**config.mk**
```make
export PLATFORM = ihp-sg13g2
export DESIGN_NAME = dma_ahb_master
export DESIGN_NICKNAME = d
export VERILOG_FILES = /design/src/rtl/dma_ahb_master.sv
export SDC_FILE = /design/constraint.sdc
export NUM_CORES = 1
export LEC_CHECK = 0
export ABC_AREA = 1
export BUFFER_PORTS_ARGS = -buffer_cell sg13g2_buf_2
export CAP_MARGIN = 20
export CORE_UTILIZATION = 44
export DETAILED_ROUTE_END_ITERATION = 12
export GPL_TIMING_DRIVEN = 0
export PLACE_DENSITY = 0.71
export SYNTH_ARGS = -nofsm -noshare
export SYNTH_HDL_FRONTEND = slang
export SYNTH_SLANG_ARGS = --single-unit
export TNS_END_PERCENT = 1
```
**constraint.sdc**
```tcl
create_clock -name clk -period 2.18 [get_ports clk]
set_clock_uncertainty 0.05 [all_clocks]
set_input_delay 0.218 -clock clk [delete_from_list [all_inputs] [get_ports clk]]
set_output_delay 0.218 -clock clk [all_outputs]
set_load 0.01 [all_outputs]
```
**src/rtl/dma_ahb_master.sv**
```systemverilog
`default_nettype none
// ============================================================================
//  Module      : dma_ahb_master
//  Description : AHB-Lite master port of the DMA engine. Accepts one rd/wr
//                command pulse at a time, runs one SINGLE 32-bit NONSEQ
//                transfer, and returns a one-cycle rd_en (with rdata) or
//                wr_ack pulse. Keeps sticky error status and the address of
//                the first bus error / timeout.
//  Ports       : clk, rst (sync, active-high)
//                rd, wr, addr, wdata          - command side
//                rdata, rd_en, wr_ack, busy   - completion side
//                err_status, err_addr, err_clr- error status for register block
//                haddr, htrans, hwrite, hsize, hburst, hprot, hwdata,
//                hrdata, hready, hresp        - AHB-Lite master
//  Config      : define DMA_AHB_TIMEOUT_EN to enable the wait-state timeout
//                (TIMEOUT_CYC cycles, TO_W-bit counter). Undefined: the block
//                waits indefinitely and err_status[3] stays 0.
//  Revision    : 1.0 - initial release
// ============================================================================
module dma_ahb_master #(
    parameter int TIMEOUT_CYC = 256,
    parameter int TO_W        = 9
) (
    input  logic        clk,
    input  logic        rst,
    input  logic        rd,
    input  logic        wr,
    input  logic [31:0] addr,
    input  logic [31:0] wdata,
    output logic [31:0] rdata,
    output logic        rd_en,
    output logic        wr_ack,
    output logic        busy,
    output logic [3:0]  err_status,
    output logic [31:0] err_addr,
    input  logic        err_clr,
    output logic [31:0] haddr,
    output logic [1:0]  htrans,
    output logic        hwrite,
    output logic [2:0]  hsize,
    output logic [2:0]  hburst,
    output logic [3:0]  hprot,
    output logic [31:0] hwdata,
    input  logic [31:0] hrdata,
    input  logic        hready,
    input  logic        hresp
);

    localparam logic [1:0] c_st_idle = 2'd0;
    localparam logic [1:0] c_st_addr = 2'd1;
    localparam logic [1:0] c_st_data = 2'd2;
    localparam logic [1:0] c_st_done = 2'd3;

    localparam logic [1:0] c_htrans_idle   = 2'b00;
    localparam logic [1:0] c_htrans_nonseq = 2'b10;

    // The counter must be able to represent TIMEOUT_CYC.
    generate
        if ((1 << TO_W) <= TIMEOUT_CYC) begin : g_param_check
            $error("dma_ahb_master: TO_W too small for TIMEOUT_CYC");
        end
    endgenerate

    logic [1:0]  r_state;
    logic [31:0] r_cmd_addr;
    logic [31:0] r_cmd_wdata;
    logic        r_cmd_wr;

    logic        w_capture;
    logic        w_collision;
    logic        w_overrun;
    logic        w_bus_err;
    logic        w_timeout;
    logic        w_xfer_done;
    logic        w_err_addr_ld;
    logic [3:0]  w_err_set;

    assign w_capture   = (rd || wr) && (r_state == c_st_idle);
    assign w_collision = rd && wr && (r_state == c_st_idle);
    assign w_overrun   = (rd || wr) && (r_state != c_st_idle);
    assign w_bus_err   = (r_state == c_st_data) && hready && hresp;

`ifdef DMA_AHB_TIMEOUT_EN
    localparam logic [TO_W-1:0] c_to_last = TO_W'(TIMEOUT_CYC - 1);

    logic [TO_W-1:0] r_to_cnt;
    logic            w_waiting;

    assign w_waiting = ((r_state == c_st_addr) || (r_state == c_st_data)) && !hready;
    // Fires on the edge that would bring the count to TIMEOUT_CYC, so DONE is
    // entered exactly TIMEOUT_CYC stalled cycles after entering ADDR.
    assign w_timeout = w_waiting && (r_to_cnt == c_to_last);

    always_ff @(posedge clk) begin
        if (rst || w_capture) begin
            r_to_cnt <= '0;
        end else if (w_waiting) begin
            r_to_cnt <= r_to_cnt + 1'b1;
        end
    end
`else
    assign w_timeout = 1'b0;
`endif

    assign w_xfer_done = ((r_state == c_st_data) && hready) || w_timeout;

    assign hsize  = 3'b010;
    assign hburst = 3'b000;
    assign hprot  = 4'b0011;

    always_ff @(posedge clk) begin
        if (rst) begin
            r_state     <= c_st_idle;
            r_cmd_addr  <= '0;
            r_cmd_wdata <= '0;
            r_cmd_wr    <= 1'b0;
            htrans      <= c_htrans_idle;
            haddr       <= '0;
            hwrite      <= 1'b0;
            hwdata      <= '0;
            rdata       <= '0;
            rd_en       <= 1'b0;
            wr_ack      <= 1'b0;
            busy        <= 1'b0;
        end else begin
            rd_en  <= 1'b0;
            wr_ack <= 1'b0;
            if (w_xfer_done) begin
                // Normal completion, ERROR completion and timeout all issue
                // the done pulse so the channel controller never stalls.
                r_state <= c_st_done;
                htrans  <= c_htrans_idle;
                rd_en   <= !r_cmd_wr;
                wr_ack  <= r_cmd_wr;
                if (!r_cmd_wr) begin
                    rdata <= (w_bus_err || w_timeout) ? '0 : hrdata;
                end
            end else begin
                case (r_state)
                    c_st_idle: begin
                        if (w_capture) begin
                            // On a collision the read wins.
                            r_state     <= c_st_addr;
                            busy        <= 1'b1;
                            r_cmd_addr  <= addr;
                            r_cmd_wdata <= wdata;
                            r_cmd_wr    <= !rd;
                            htrans      <= c_htrans_nonseq;
                            haddr       <= {addr[31:2], 2'b00};
                            hwrite      <= !rd;
                        end
                    end
                    c_st_addr: begin
                        if (hready) begin
                            r_state <= c_st_data;
                            htrans  <= c_htrans_idle;
                            if (r_cmd_wr) begin
                                hwdata <= r_cmd_wdata;
                            end
                        end
                    end
                    c_st_done: begin
                        busy    <= 1'b0;
                        r_state <= c_st_idle;
                    end
                    default: begin
                    end
                endcase
            end
        end
    end

    // A new error event outranks a simultaneous clear.
    assign w_err_set     = {w_timeout, w_collision, w_overrun, w_bus_err};
    assign w_err_addr_ld = (w_bus_err || w_timeout) &&
                           (err_clr || !(err_status[0] || err_status[3]));

    always_ff @(posedge clk) begin
        if (rst) begin
            err_status <= '0;
            err_addr   <= '0;
        end else begin
            err_status <= (err_clr ? 4'b0000 : err_status) | w_err_set;
            if (w_err_addr_ld) begin
                err_addr <= r_cmd_addr;
            end else if (err_clr) begin
                err_addr <= '0;
            end
        end
    end

endmodule
`default_nettype wire

```
==> metrics.csv, run 1 <==
metric;value;unit
status;finished with violations;
violated checks;fanout limit;
Max Slew Vio Count;0;
CTS tree;built;
max-fanout violation count;1;
Tap Count;0;
Compound-Gate Fraction of Synth Area;17.84;%
vias post-DR;7187;
# IOs;251;
Worst EP arrival;1.92;ns
Tmin final;1.723;ns
setup tns final;0;ns
Fillers;1524;
Worst-path clk slew;0.03;ns
number of setup violations in the final report;0;
Slew headroom;89.27;%
# port buffers;235;
period utilization;79.03;%
Fin Hold WS;0.01878;ns
post-synthesis xor/xnor area fraction;0;%
Die ar.;44380;um^2
total iterations of the first detailed-routing run;4;
CTS Buffer Depth;3;
FMAX;0.5804;GHz
cells resized by post-CTS repair;0;
H-tree depth;5;
dpl cell area;17470;um^2
Max VDD drop;6.512;mV
Finished Cell Area;20230;um^2
# rows;46;
Initial Util;44.57;%
vias in the first global route;7427;
Nets;1507;
clock sink count;170;
DRT antenna net count;0;
RSZ-0062 raised after global routing;false;
Area Overhead vs Synth;49.01;%
distinct cell type count after synthesis;22;
post-synthesis cell area;13580;um^2
Simple-Gate Fraction of Synth Area;9.353;%
DRC Markers;0;
Slew @ Worst Pin;0.2690;ns
grt ovf;0;
share of layout cells above drive strength 1;23.16;%
most frequent cells in the layout;buf_2, tiehi, dfrbpq_1, buf_1, a21oi_1;
Worst setup SP type;input pin;
Initial DRC Count;328;
kind of critical path;input pin to flip-flop;
synth warn;1;
Non-Filler Instances;1412;
Seq cells post-synth;170;
CP max stage delay;0.38;ns
drt via density;5.090;
power density over the cells;417.2;nW/um^2
# diodes;0;
antenna violations before repair;0;
Final Util;66.42;%
DIE HEIGHT;210.7;um
post-synthesis mux area share;0;%
root buf cell;buf_8;
post-synthesis sequential area ratio;61.33;%
Worst-Skew Late Latency;0.37;ns
Post-Route WL;34730;um
total global-route track usage;10.39;%
hpwl dp;26850;um
Avg Cell Area, Syn;16.93;um^2
largest net degree at the start of global routing;17;
Max Cap Viol;0;
postcts setup bufs;0;
TritonCTS Buffers;49;
Placed Instances;1279;
crit path max fanout;8;
Die Wd;210.7;um
first-pass GRT wire length;52680;um
core area;30460;um^2
WL/cell;24.59;um
worst min path class;input pin to flip-flop;
cells along the critical path;dlygate4sd3_1 > buf_2 > inv_1 > nand2b_1 > nand2_1 > buf_2 > buf_8 > buf_1 > buf_4 > buf_1 > o21ai_1 > a21oi_1;
commonest non-fill, non-tap cell in the layout;buf_2;
largest family of logic cells by synthesized area;compound AO/OA/AOI/OAI gates;
CP max stage cell;dlygate4sd3_1;
cells after synthesis;802;
Worst setup EP type;flip-flop;
Hold Fails Final Rpt;0;
Leak Pwr;782.1;nW
placer congestion estimate;0.6098;
Critical Path RT;2.37;ns
## state kept, by name (all words and copies together) (netlist names)
register     flops
hwdata          32
rdata           32
rd_en            1
r_state          2
r_cmd_wdata     32
busy             1
htrans           1
err_addr        32
r_cmd_wr         1
err_status       3
r_cmd_addr      32
wr_ack           1
## layout make-up
cell class / instances / area [um^2] / share of cell area [%]
Buffer: 109 / 945.3 / 4.672
Clock buffer: 49 / 1504 / 7.434
Clock inverter: 10 / 54.43 / 0.2690
Inverter: 108 / 598.8 / 2.959
Multi-Input combinational cell: 413 / 3692 / 18.25
Sequential cell: 170 / 8328 / 41.16
Tie cell: 184 / 1335 / 6.600
Timing Repair Buffer: 369 / 3776 / 18.66
## worst max-delay path: cells and delay by family
family                 cells  cell delay [ns]
buffers and inverters      8             1.32
AO/OA/AOI/OAI              2             0.20
AND/OR/NAND/NOR            2             0.18
## cell usage after synthesis (all sizes together)
library cell	n	area, um^2
nand2b	1	9.072
a21oi	133	1207
nand2	39	290.3
nor2	4	32.66
nor2b	1	12.70
nand3	100	907.2
nor3	2	18.14
tielo	1	7.258
inv	108	598.8
a22oi	2	21.70
tiehi	1	7.258
o21ai	130	1179
buf	109	945.3
a221oi	1	14.52
dfrbpq	170	8328
## logic make-up (layout without fill, tap and decap cells)
group | after synthesis | after routing
AOI/OAI and AO/OA | 266 | 266
buffers and inverters | 217 | 645
DFF | 170 | 170
and+or+nand+nor | 147 | 147
other | 2 | 184
## worst paths after layout
path	startpoint	to	slack [ns]	cells past startpoint
worst min-delay path	addr[26]	r_cmd_addr[26]	0.02	3
worst min register to register	hwdata[29]	hwdata[29]	0.23	2
worst max register to register	r_state[1]	r_cmd_wdata[23]	0.63	9
worst max-delay path	rd	r_cmd_wdata[23]	0.46	12
## per-layer routing
metal   vias up  global-route usage, %  routed length (um)
Metal3      167                  15.55               14800
Metal5        -                      0                   0
Metal4        0                 0.4193                1236
Metal2     3222                  26.88               18690
Metal1     3798                      -                   -
## stage by stage
stage | setup WS [ns] | power (mW)
2_1_floorplan | 1.212 | 4.877
3_3_place_gp | 0.9157 | 5.123
3_5_place_dp | 0.4516 | 5.173
4_1_cts | 0.4440 | 8.481
5_1_grt | 0.3295 | 8.720
6_report | 0.4571 | 8.442
## repair_timing
action | CTS | global route
endpoints found under the hold margin | 72 | 1
endpoints found under the setup margin | 0 | 0
hold buffers | 73 | 1
## where the power goes
group,switching (mW),total (mW),internal (mW)
combinational,0.383,0.702,0.319
sequential,0.0710,4.53,4.45
clock,1.02,3.21,2.19
(Power assumes the default switching activity.)
==> run 2: changes to the inputs <==
Clock period 2.18 ns to 1.8 ns, I/O delays scaled along.
==> run 2 against run 1 <==
- hold slack improved by 0.0018 ns
- sequential power increased by 21%
- register-to-register slack got worse by 0.30 ns
- combinational power increased by 27%
- critical path depth unchanged
- die area unchanged
- the run still ends with fanout limit unresolved
- cell count increased by 1.8%
- largest cell class unchanged
==> metrics.csv, run 2 (same netlist as run 1, synthesis figures left out) <==
metric;value;unit;change
clock sink count;170;;unchanged
violated checks;fanout limit;;
Slew headroom;89.69;%;+0.42 points
Worst setup SP type;input pin;;
Worst-Skew Late Latency;0.37;ns;about the same
total iterations of the first detailed-routing run;4;;unchanged
Worst setup EP type;flip-flop;;
Slew @ Worst Pin;0.2585;ns;-0.01049 ns
Area Overhead vs Synth;52.03;%;
Metal3 Usage GRT;15.74;%;+0.19 points
share of layout cells above drive strength 1;22.83;%;-0.33 points
reg-to-reg setup timing slack;0.33;ns;-0.30 ns
Metal2 wire length;19170;um;+2.5%
CTS Buffer Depth;3;;unchanged
# diodes;0;;unchanged
Post-Route WL;35530;um;+2.3%
core area;30460;um^2;unchanged
max-fanout violation count;1;;unchanged
Initial DRC Count;357;;+8.8%
vias in the first global route;7581;;+2.1%
DIE HEIGHT;210.7;um;unchanged
commonest non-fill, non-tap cell in the layout;buf_2;;
Min-Delay Path Depth;4;;+1
kind of critical path;input pin to flip-flop;;
CP max stage cell;dlygate4sd3_1;;
cells along the critical path;dlygate4sd3_1 > buf_2 > inv_1 > nand2b_1 > nand2_1 > buf_2 > buf_8 > buf_2 > buf_4 > buf_1 > o21ai_1 > a21oi_1;;
status;finished with violations;;
CTS tree;built;;
Tap Count;0;;unchanged
crit path max fanout;8;;unchanged
Non-Filler Instances;1437;;+1.8%
# IOs;251;;unchanged
Worst EP arrival;1.79;ns;-0.13 ns
Hold Path End;err_addr[31];;
Max VDD drop;7.886;mV;+21%
Setup crit start;rd;;
total global-route track usage;10.64;%;+0.26 points
drt via density;5.134;;+0.86%
DRT antenna net count;0;;unchanged
reg2reg path depth;9;;unchanged
Critical Path RT;1.98;ns;-0.39 ns
setup tns final;0;ns;unchanged
Max Cap Viol;0;;unchanged
grt ovf;0;;unchanged
busiest layer in global routing;Metal2;;
Final Util;67.77;%;+1.3 points
Initial Util;44.57;%;unchanged
Die ar.;44380;um^2;unchanged
# port buffers;235;;unchanged
WL/cell;24.73;um;+0.54%
Placed Instances;1279;;unchanged
delay-heaviest family, CP;buffers and inverters;;
placer congestion estimate;0.6098;;unchanged
Metal2 usage in global routing;27.88;%;+1.0 points
Max Slew Vio Count;0;;unchanged
R2R Path End;r_cmd_wdata[25];;
Leak Pwr;768.5;nW;-1.7%
grt Metal4 use;0.3594;%;-0.060 points
TritonCTS Buffers;49;;unchanged
hpwl dp;26850;um;unchanged
number of setup violations in the final report;0;;unchanged
power density over the cells;497.6;nW/um^2;+19%
period utilization;89.22;%;
largest net degree at the start of global routing;17;;unchanged
Most Frequent Cell on Critical Path;buf_2;;
Worst-path clk slew;0.03;ns;about the same
root buf cell;buf_8;;
CP max stage delay;0.38;ns;about the same
Buf/Inv on CP;8;;unchanged
first-pass GRT wire length;54010;um;+2.5%
antenna violations before repair;0;;unchanged
vias post-DR;7377;;+2.6%
FMAX;0.6227;GHz;
Tmin final;1.606;ns;
worst min path class;input pin to flip-flop;;
Metal3 routed WL;14910;um;+0.75%
DRC Markers;0;;unchanged
WL Metal4;1455;um;+18%
hold wc startpoint;err_clr;;
# rows;46;;unchanged
Tot Pwr;10.27;mW;+22%
RSZ-0062 raised after global routing;false;;
H-tree depth;5;;unchanged
Nets;1532;;+1.7%
Hold Fails Final Rpt;0;;unchanged
Die Wd;210.7;um;unchanged
Reg2Reg Launch Point;r_state[1];;
most frequent cells in the layout;buf_2, tiehi, dfrbpq_1, buf_1, a21oi_1;;
==> run 2: power by group <==
part           internal (mW)  total (mW)  switching (mW)
Sequential              5.39        5.48          0.0866
Clock                   2.65        3.90            1.25
Combinational          0.416       0.890           0.474
Total                   8.46        10.3            1.81
==> run 2: worst max path at each step <==
stage                      end  slack, ns  cells past startpoint
5_1_grt        r_cmd_wdata[25]       0.13                     12
2_1_floorplan     err_addr[23]       0.83                      7
6_report       r_cmd_wdata[25]       0.19                     12
3_3_place_gp    r_cmd_addr[29]       0.57                      6
3_5_place_dp   r_cmd_wdata[23]       0.11                     11
4_1_cts        r_cmd_wdata[23]       0.10                     12
==> run 2: routing by layer <==
| metal | up-vias | part of all wire, % |
|---|---|---|
| Metal1 | 3843 | - |
| Metal2 | 3320 | 54 |
| Metal3 | 214 | 42 |
| Metal4 | 0 | 4.1 |
| Metal5 | - | 0 |
==> run 2: worst register-to-register path, delay by kind of cell, from the launching register on <==
kind                   cells  stage delay, ns
buffers and inverters      5            0.70
DFF                        1            0.24
AOI/OAI and AO/OA          2            0.21
and+or+nand+nor            2            0.13
==> run 2: area by class of cell <==
class | instances | area [um^2]
Sequential cell | 170 | 8328
Clock buffer | 49 | 1504
Tie cell | 184 | 1335
Multi-Input combinational cell | 413 | 3692
Clock inverter | 10 | 54.43
Timing Repair Buffer | 394 | 4186
Fill cell | 1481 | 9820
Inverter | 108 | 598.8
Buffer | 109 | 945.3
==> run 2: through the flow <==
step / hold WS, ns / setup slack, ns / cell area [um^2]
finish: 0.02055 / 0.1941 / 20640
global route: 0.01072 / 0.1287 / 20640
CTS: 0.001957 / 0.1020 / 20640
detailed placement: 0.2265 / 0.1096 / 17470
global placement: 0.2254 / 0.5737 / 17030
floorplan: 0.2162 / 0.8320 / 14900
==> run 2: timing repair <==
action | in CTS | in global routing
setup buffers | 0 | 0
endpoints found under the hold margin | 98 | 0
resized for setup | 0 | 1
setup endpoints to repair | 0 | 4
hold buffers | 99 | 0
==> run 3: changes to the inputs <==
Settings changed: CELL_PAD_IN_SITES_DETAIL_PLACEMENT set to 1, CELL_PAD_IN_SITES_GLOBAL_PLACEMENT set to 1, CORE_UTILIZATION 44 to 41, PLACE_DENSITY 0.71 to unset, PLACE_DENSITY_LB_ADDON set to 0.1.
==> run 3 against run 2 <==
- the flow still finishes with violations (fanout limit)
- setup slack got worse by 0.085 ns
- total power increased by 0.38%
- clock power hardly changed
- first-iteration DRC count is 5.3% lower
- sequential share of layout area about the same
- utilization decreased by 3.7 points
- largest cell class unchanged
- hold slack improved by 0.015 ns
- clock-buffer cell count unchanged
- critical path depth down 1
- largest power group unchanged
==> metrics.csv, run 3 (same netlist as run 1, synthesis figures left out) <==
metric;value;unit;change
hold wc startpoint;err_clr;;
Slew @ Worst Pin;0.2636;ns;+0.005174 ns
Max VDD drop;5.411;mV;-31%
Nets;1532;;unchanged
setup tns final;0;ns;unchanged
Hold Fails Final Rpt;0;;unchanged
vias post-DR;7348;;-0.39%
reg-to-reg setup timing slack;0.23;ns;-0.10 ns
kind of critical path;input pin to flip-flop;;
DIE HEIGHT;217.0;um;+3.0%
crit path max fanout;8;;unchanged
Max Cap Viol;0;;unchanged
most frequent cells in the layout;buf_2, tiehi, dfrbpq_1, buf_1, a21oi_1;;
Tap Count;0;;unchanged
RSZ-0062 raised after global routing;false;;
FMAX;0.5916;GHz;-5.0%
Slew headroom;89.49;%;-0.21 points
Finished Cell Area;20640;um^2;about the same
dpl cell area;17470;um^2;unchanged
power density over the cells;499.6;nW/um^2;+0.38%
antenna violations before repair;0;;unchanged
root buf cell;buf_8;;
Die Wd;217.0;um;+3.0%
largest net degree at the start of global routing;17;;unchanged
WL/cell;27.83;um;+13%
Worst EP arrival;1.88;ns;+0.09 ns
Post-Route WL;39990;um;+13%
share of layout cells above drive strength 1;22.76;%;-0.070 points
Worst setup SP type;input pin;;
Max Slew Vio Count;0;;unchanged
CTS Buffer Depth;3;;unchanged
Area Overhead vs Synth;52.02;%;about the same
commonest non-fill, non-tap cell in the layout;buf_2;;
drt via density;5.113;;-0.39%
Initial Util;42.13;%;-2.4 points
max-fanout violation count;1;;unchanged
postcts setup bufs;0;;unchanged
# IOs;251;;unchanged
period utilization;93.91;%;+4.7 points
Worst-Skew Late Latency;0.38;ns;about the same
Tmin final;1.690;ns;+0.08453 ns
Leak Pwr;725.7;nW;-5.6%
hpwl dp;28850;um;+7.5%
Initial DRC Count;338;;-5.3%
clock sink count;170;;unchanged
vias in the first global route;7934;;+4.7%
worst min path class;input pin to flip-flop;;
Die ar.;47080;um^2;+6.1%
CTS tree;built;;
Placed Instances;1279;;unchanged
hold_buf cts;99;;unchanged
core area;32230;um^2;+5.8%
# diodes;0;;unchanged
# port buffers;235;;unchanged
placer congestion estimate;0.5758;;-5.6%
number of setup violations in the final report;0;;unchanged
violated checks;fanout limit;;
DRC Markers;0;;unchanged
reg2reg path depth;9;;unchanged
total global-route track usage;11.16;%;+0.51 points
Fillers;2142;;+45%
H-tree depth;5;;unchanged
cells resized by post-CTS repair;0;;unchanged
Worst setup EP type;flip-flop;;
R2R Path End;r_cmd_wdata[21];;
Critical Path RT;1.99;ns;about the same
DRT antenna net count;0;;unchanged
status;finished with violations;;
Non-Filler Instances;1437;;unchanged
first-pass GRT wire length;59640;um;+10%
# rows;47;;+2.2%
grt ovf;0;;unchanged
Final Util;64.04;%;-3.7 points
Hold Path End;err_addr[1];;
Min-Delay Path Depth;4;;unchanged
total iterations of the first detailed-routing run;4;;unchanged
Worst-path clk slew;0.03;ns;about the same
Reg2Reg Launch Point;r_state[1];;
TritonCTS Buffers;49;;unchanged
run 3: through the flow:
step / worst slack [ns] / hold WS [ns] / power, mW
after floorplan: 0.8320 / 0.2162 / 5.906
after global placement: 0.6020 / 0.2263 / 6.212
after detailed placement: 0.1433 / 0.2285 / 6.275
after CTS: 0.1220 / 0.01825 / 10.32
after global routing: 0.002058 / 0.03485 / 10.63
final: 0.1096 / 0.03505 / 10.31
run 3: power by group:
group          total, mW  switching [mW]  internal [mW]
logic              0.918           0.502          0.416
clock network       3.91            1.26           2.65
registers           5.48          0.0857           5.39
total               10.3            1.85           8.46
run 3: layout make-up:
| cell class | count | area (um^2) | share of cell area (%) |
|---|---|---|---|
| sequential | 170 | 8328 | 40.34 |
| timing repair buffer | 394 | 4184 | 20.27 |
| multi-input combinational | 413 | 3692 | 17.89 |
| clock buffer | 49 | 1504 | 7.287 |
| tie | 184 | 1335 | 6.469 |
| buffer | 109 | 945.3 | 4.579 |
| inverter | 108 | 598.8 | 2.901 |
| clock inverter | 10 | 54.43 | 0.2637 |
run 3: worst max path at each step:
stage / from / end / slack (ns) / depth (start not counted)
finish: wr / r_cmd_wdata[21] / 0.11 / 11
global route: wr / r_cmd_wdata[21] / 0.002 / 11
CTS: wr / r_cmd_addr[14] / 0.12 / 11
detailed placement: rd / r_cmd_addr[2] / 0.14 / 11
global placement: hready / err_addr[19] / 0.60 / 8
floorplan: r_state[1] / err_addr[23] / 0.83 / 7
run 3: per-layer routing:
| layer | wire (um) | global-route usage [%] | part of all wire [%] |
|---|---|---|---|
| Metal2 | 22660 | 29.57 | 57 |
| Metal4 | 788 | 0.2420 | 2.0 |
| Metal5 | 0 | 0 | 0 |
| Metal3 | 16540 | 16.33 | 41 |
run 3: critical path, cell delays in order:
cell           delay, ns
dlygate4sd3_1       0.39
buf_2               0.09
nand2b_1            0.14
nand2_1             0.05
buf_2               0.11
buf_8               0.09
buf_1               0.23
buf_4               0.19
buf_1               0.21
o21ai_1             0.12
a21oi_1             0.09
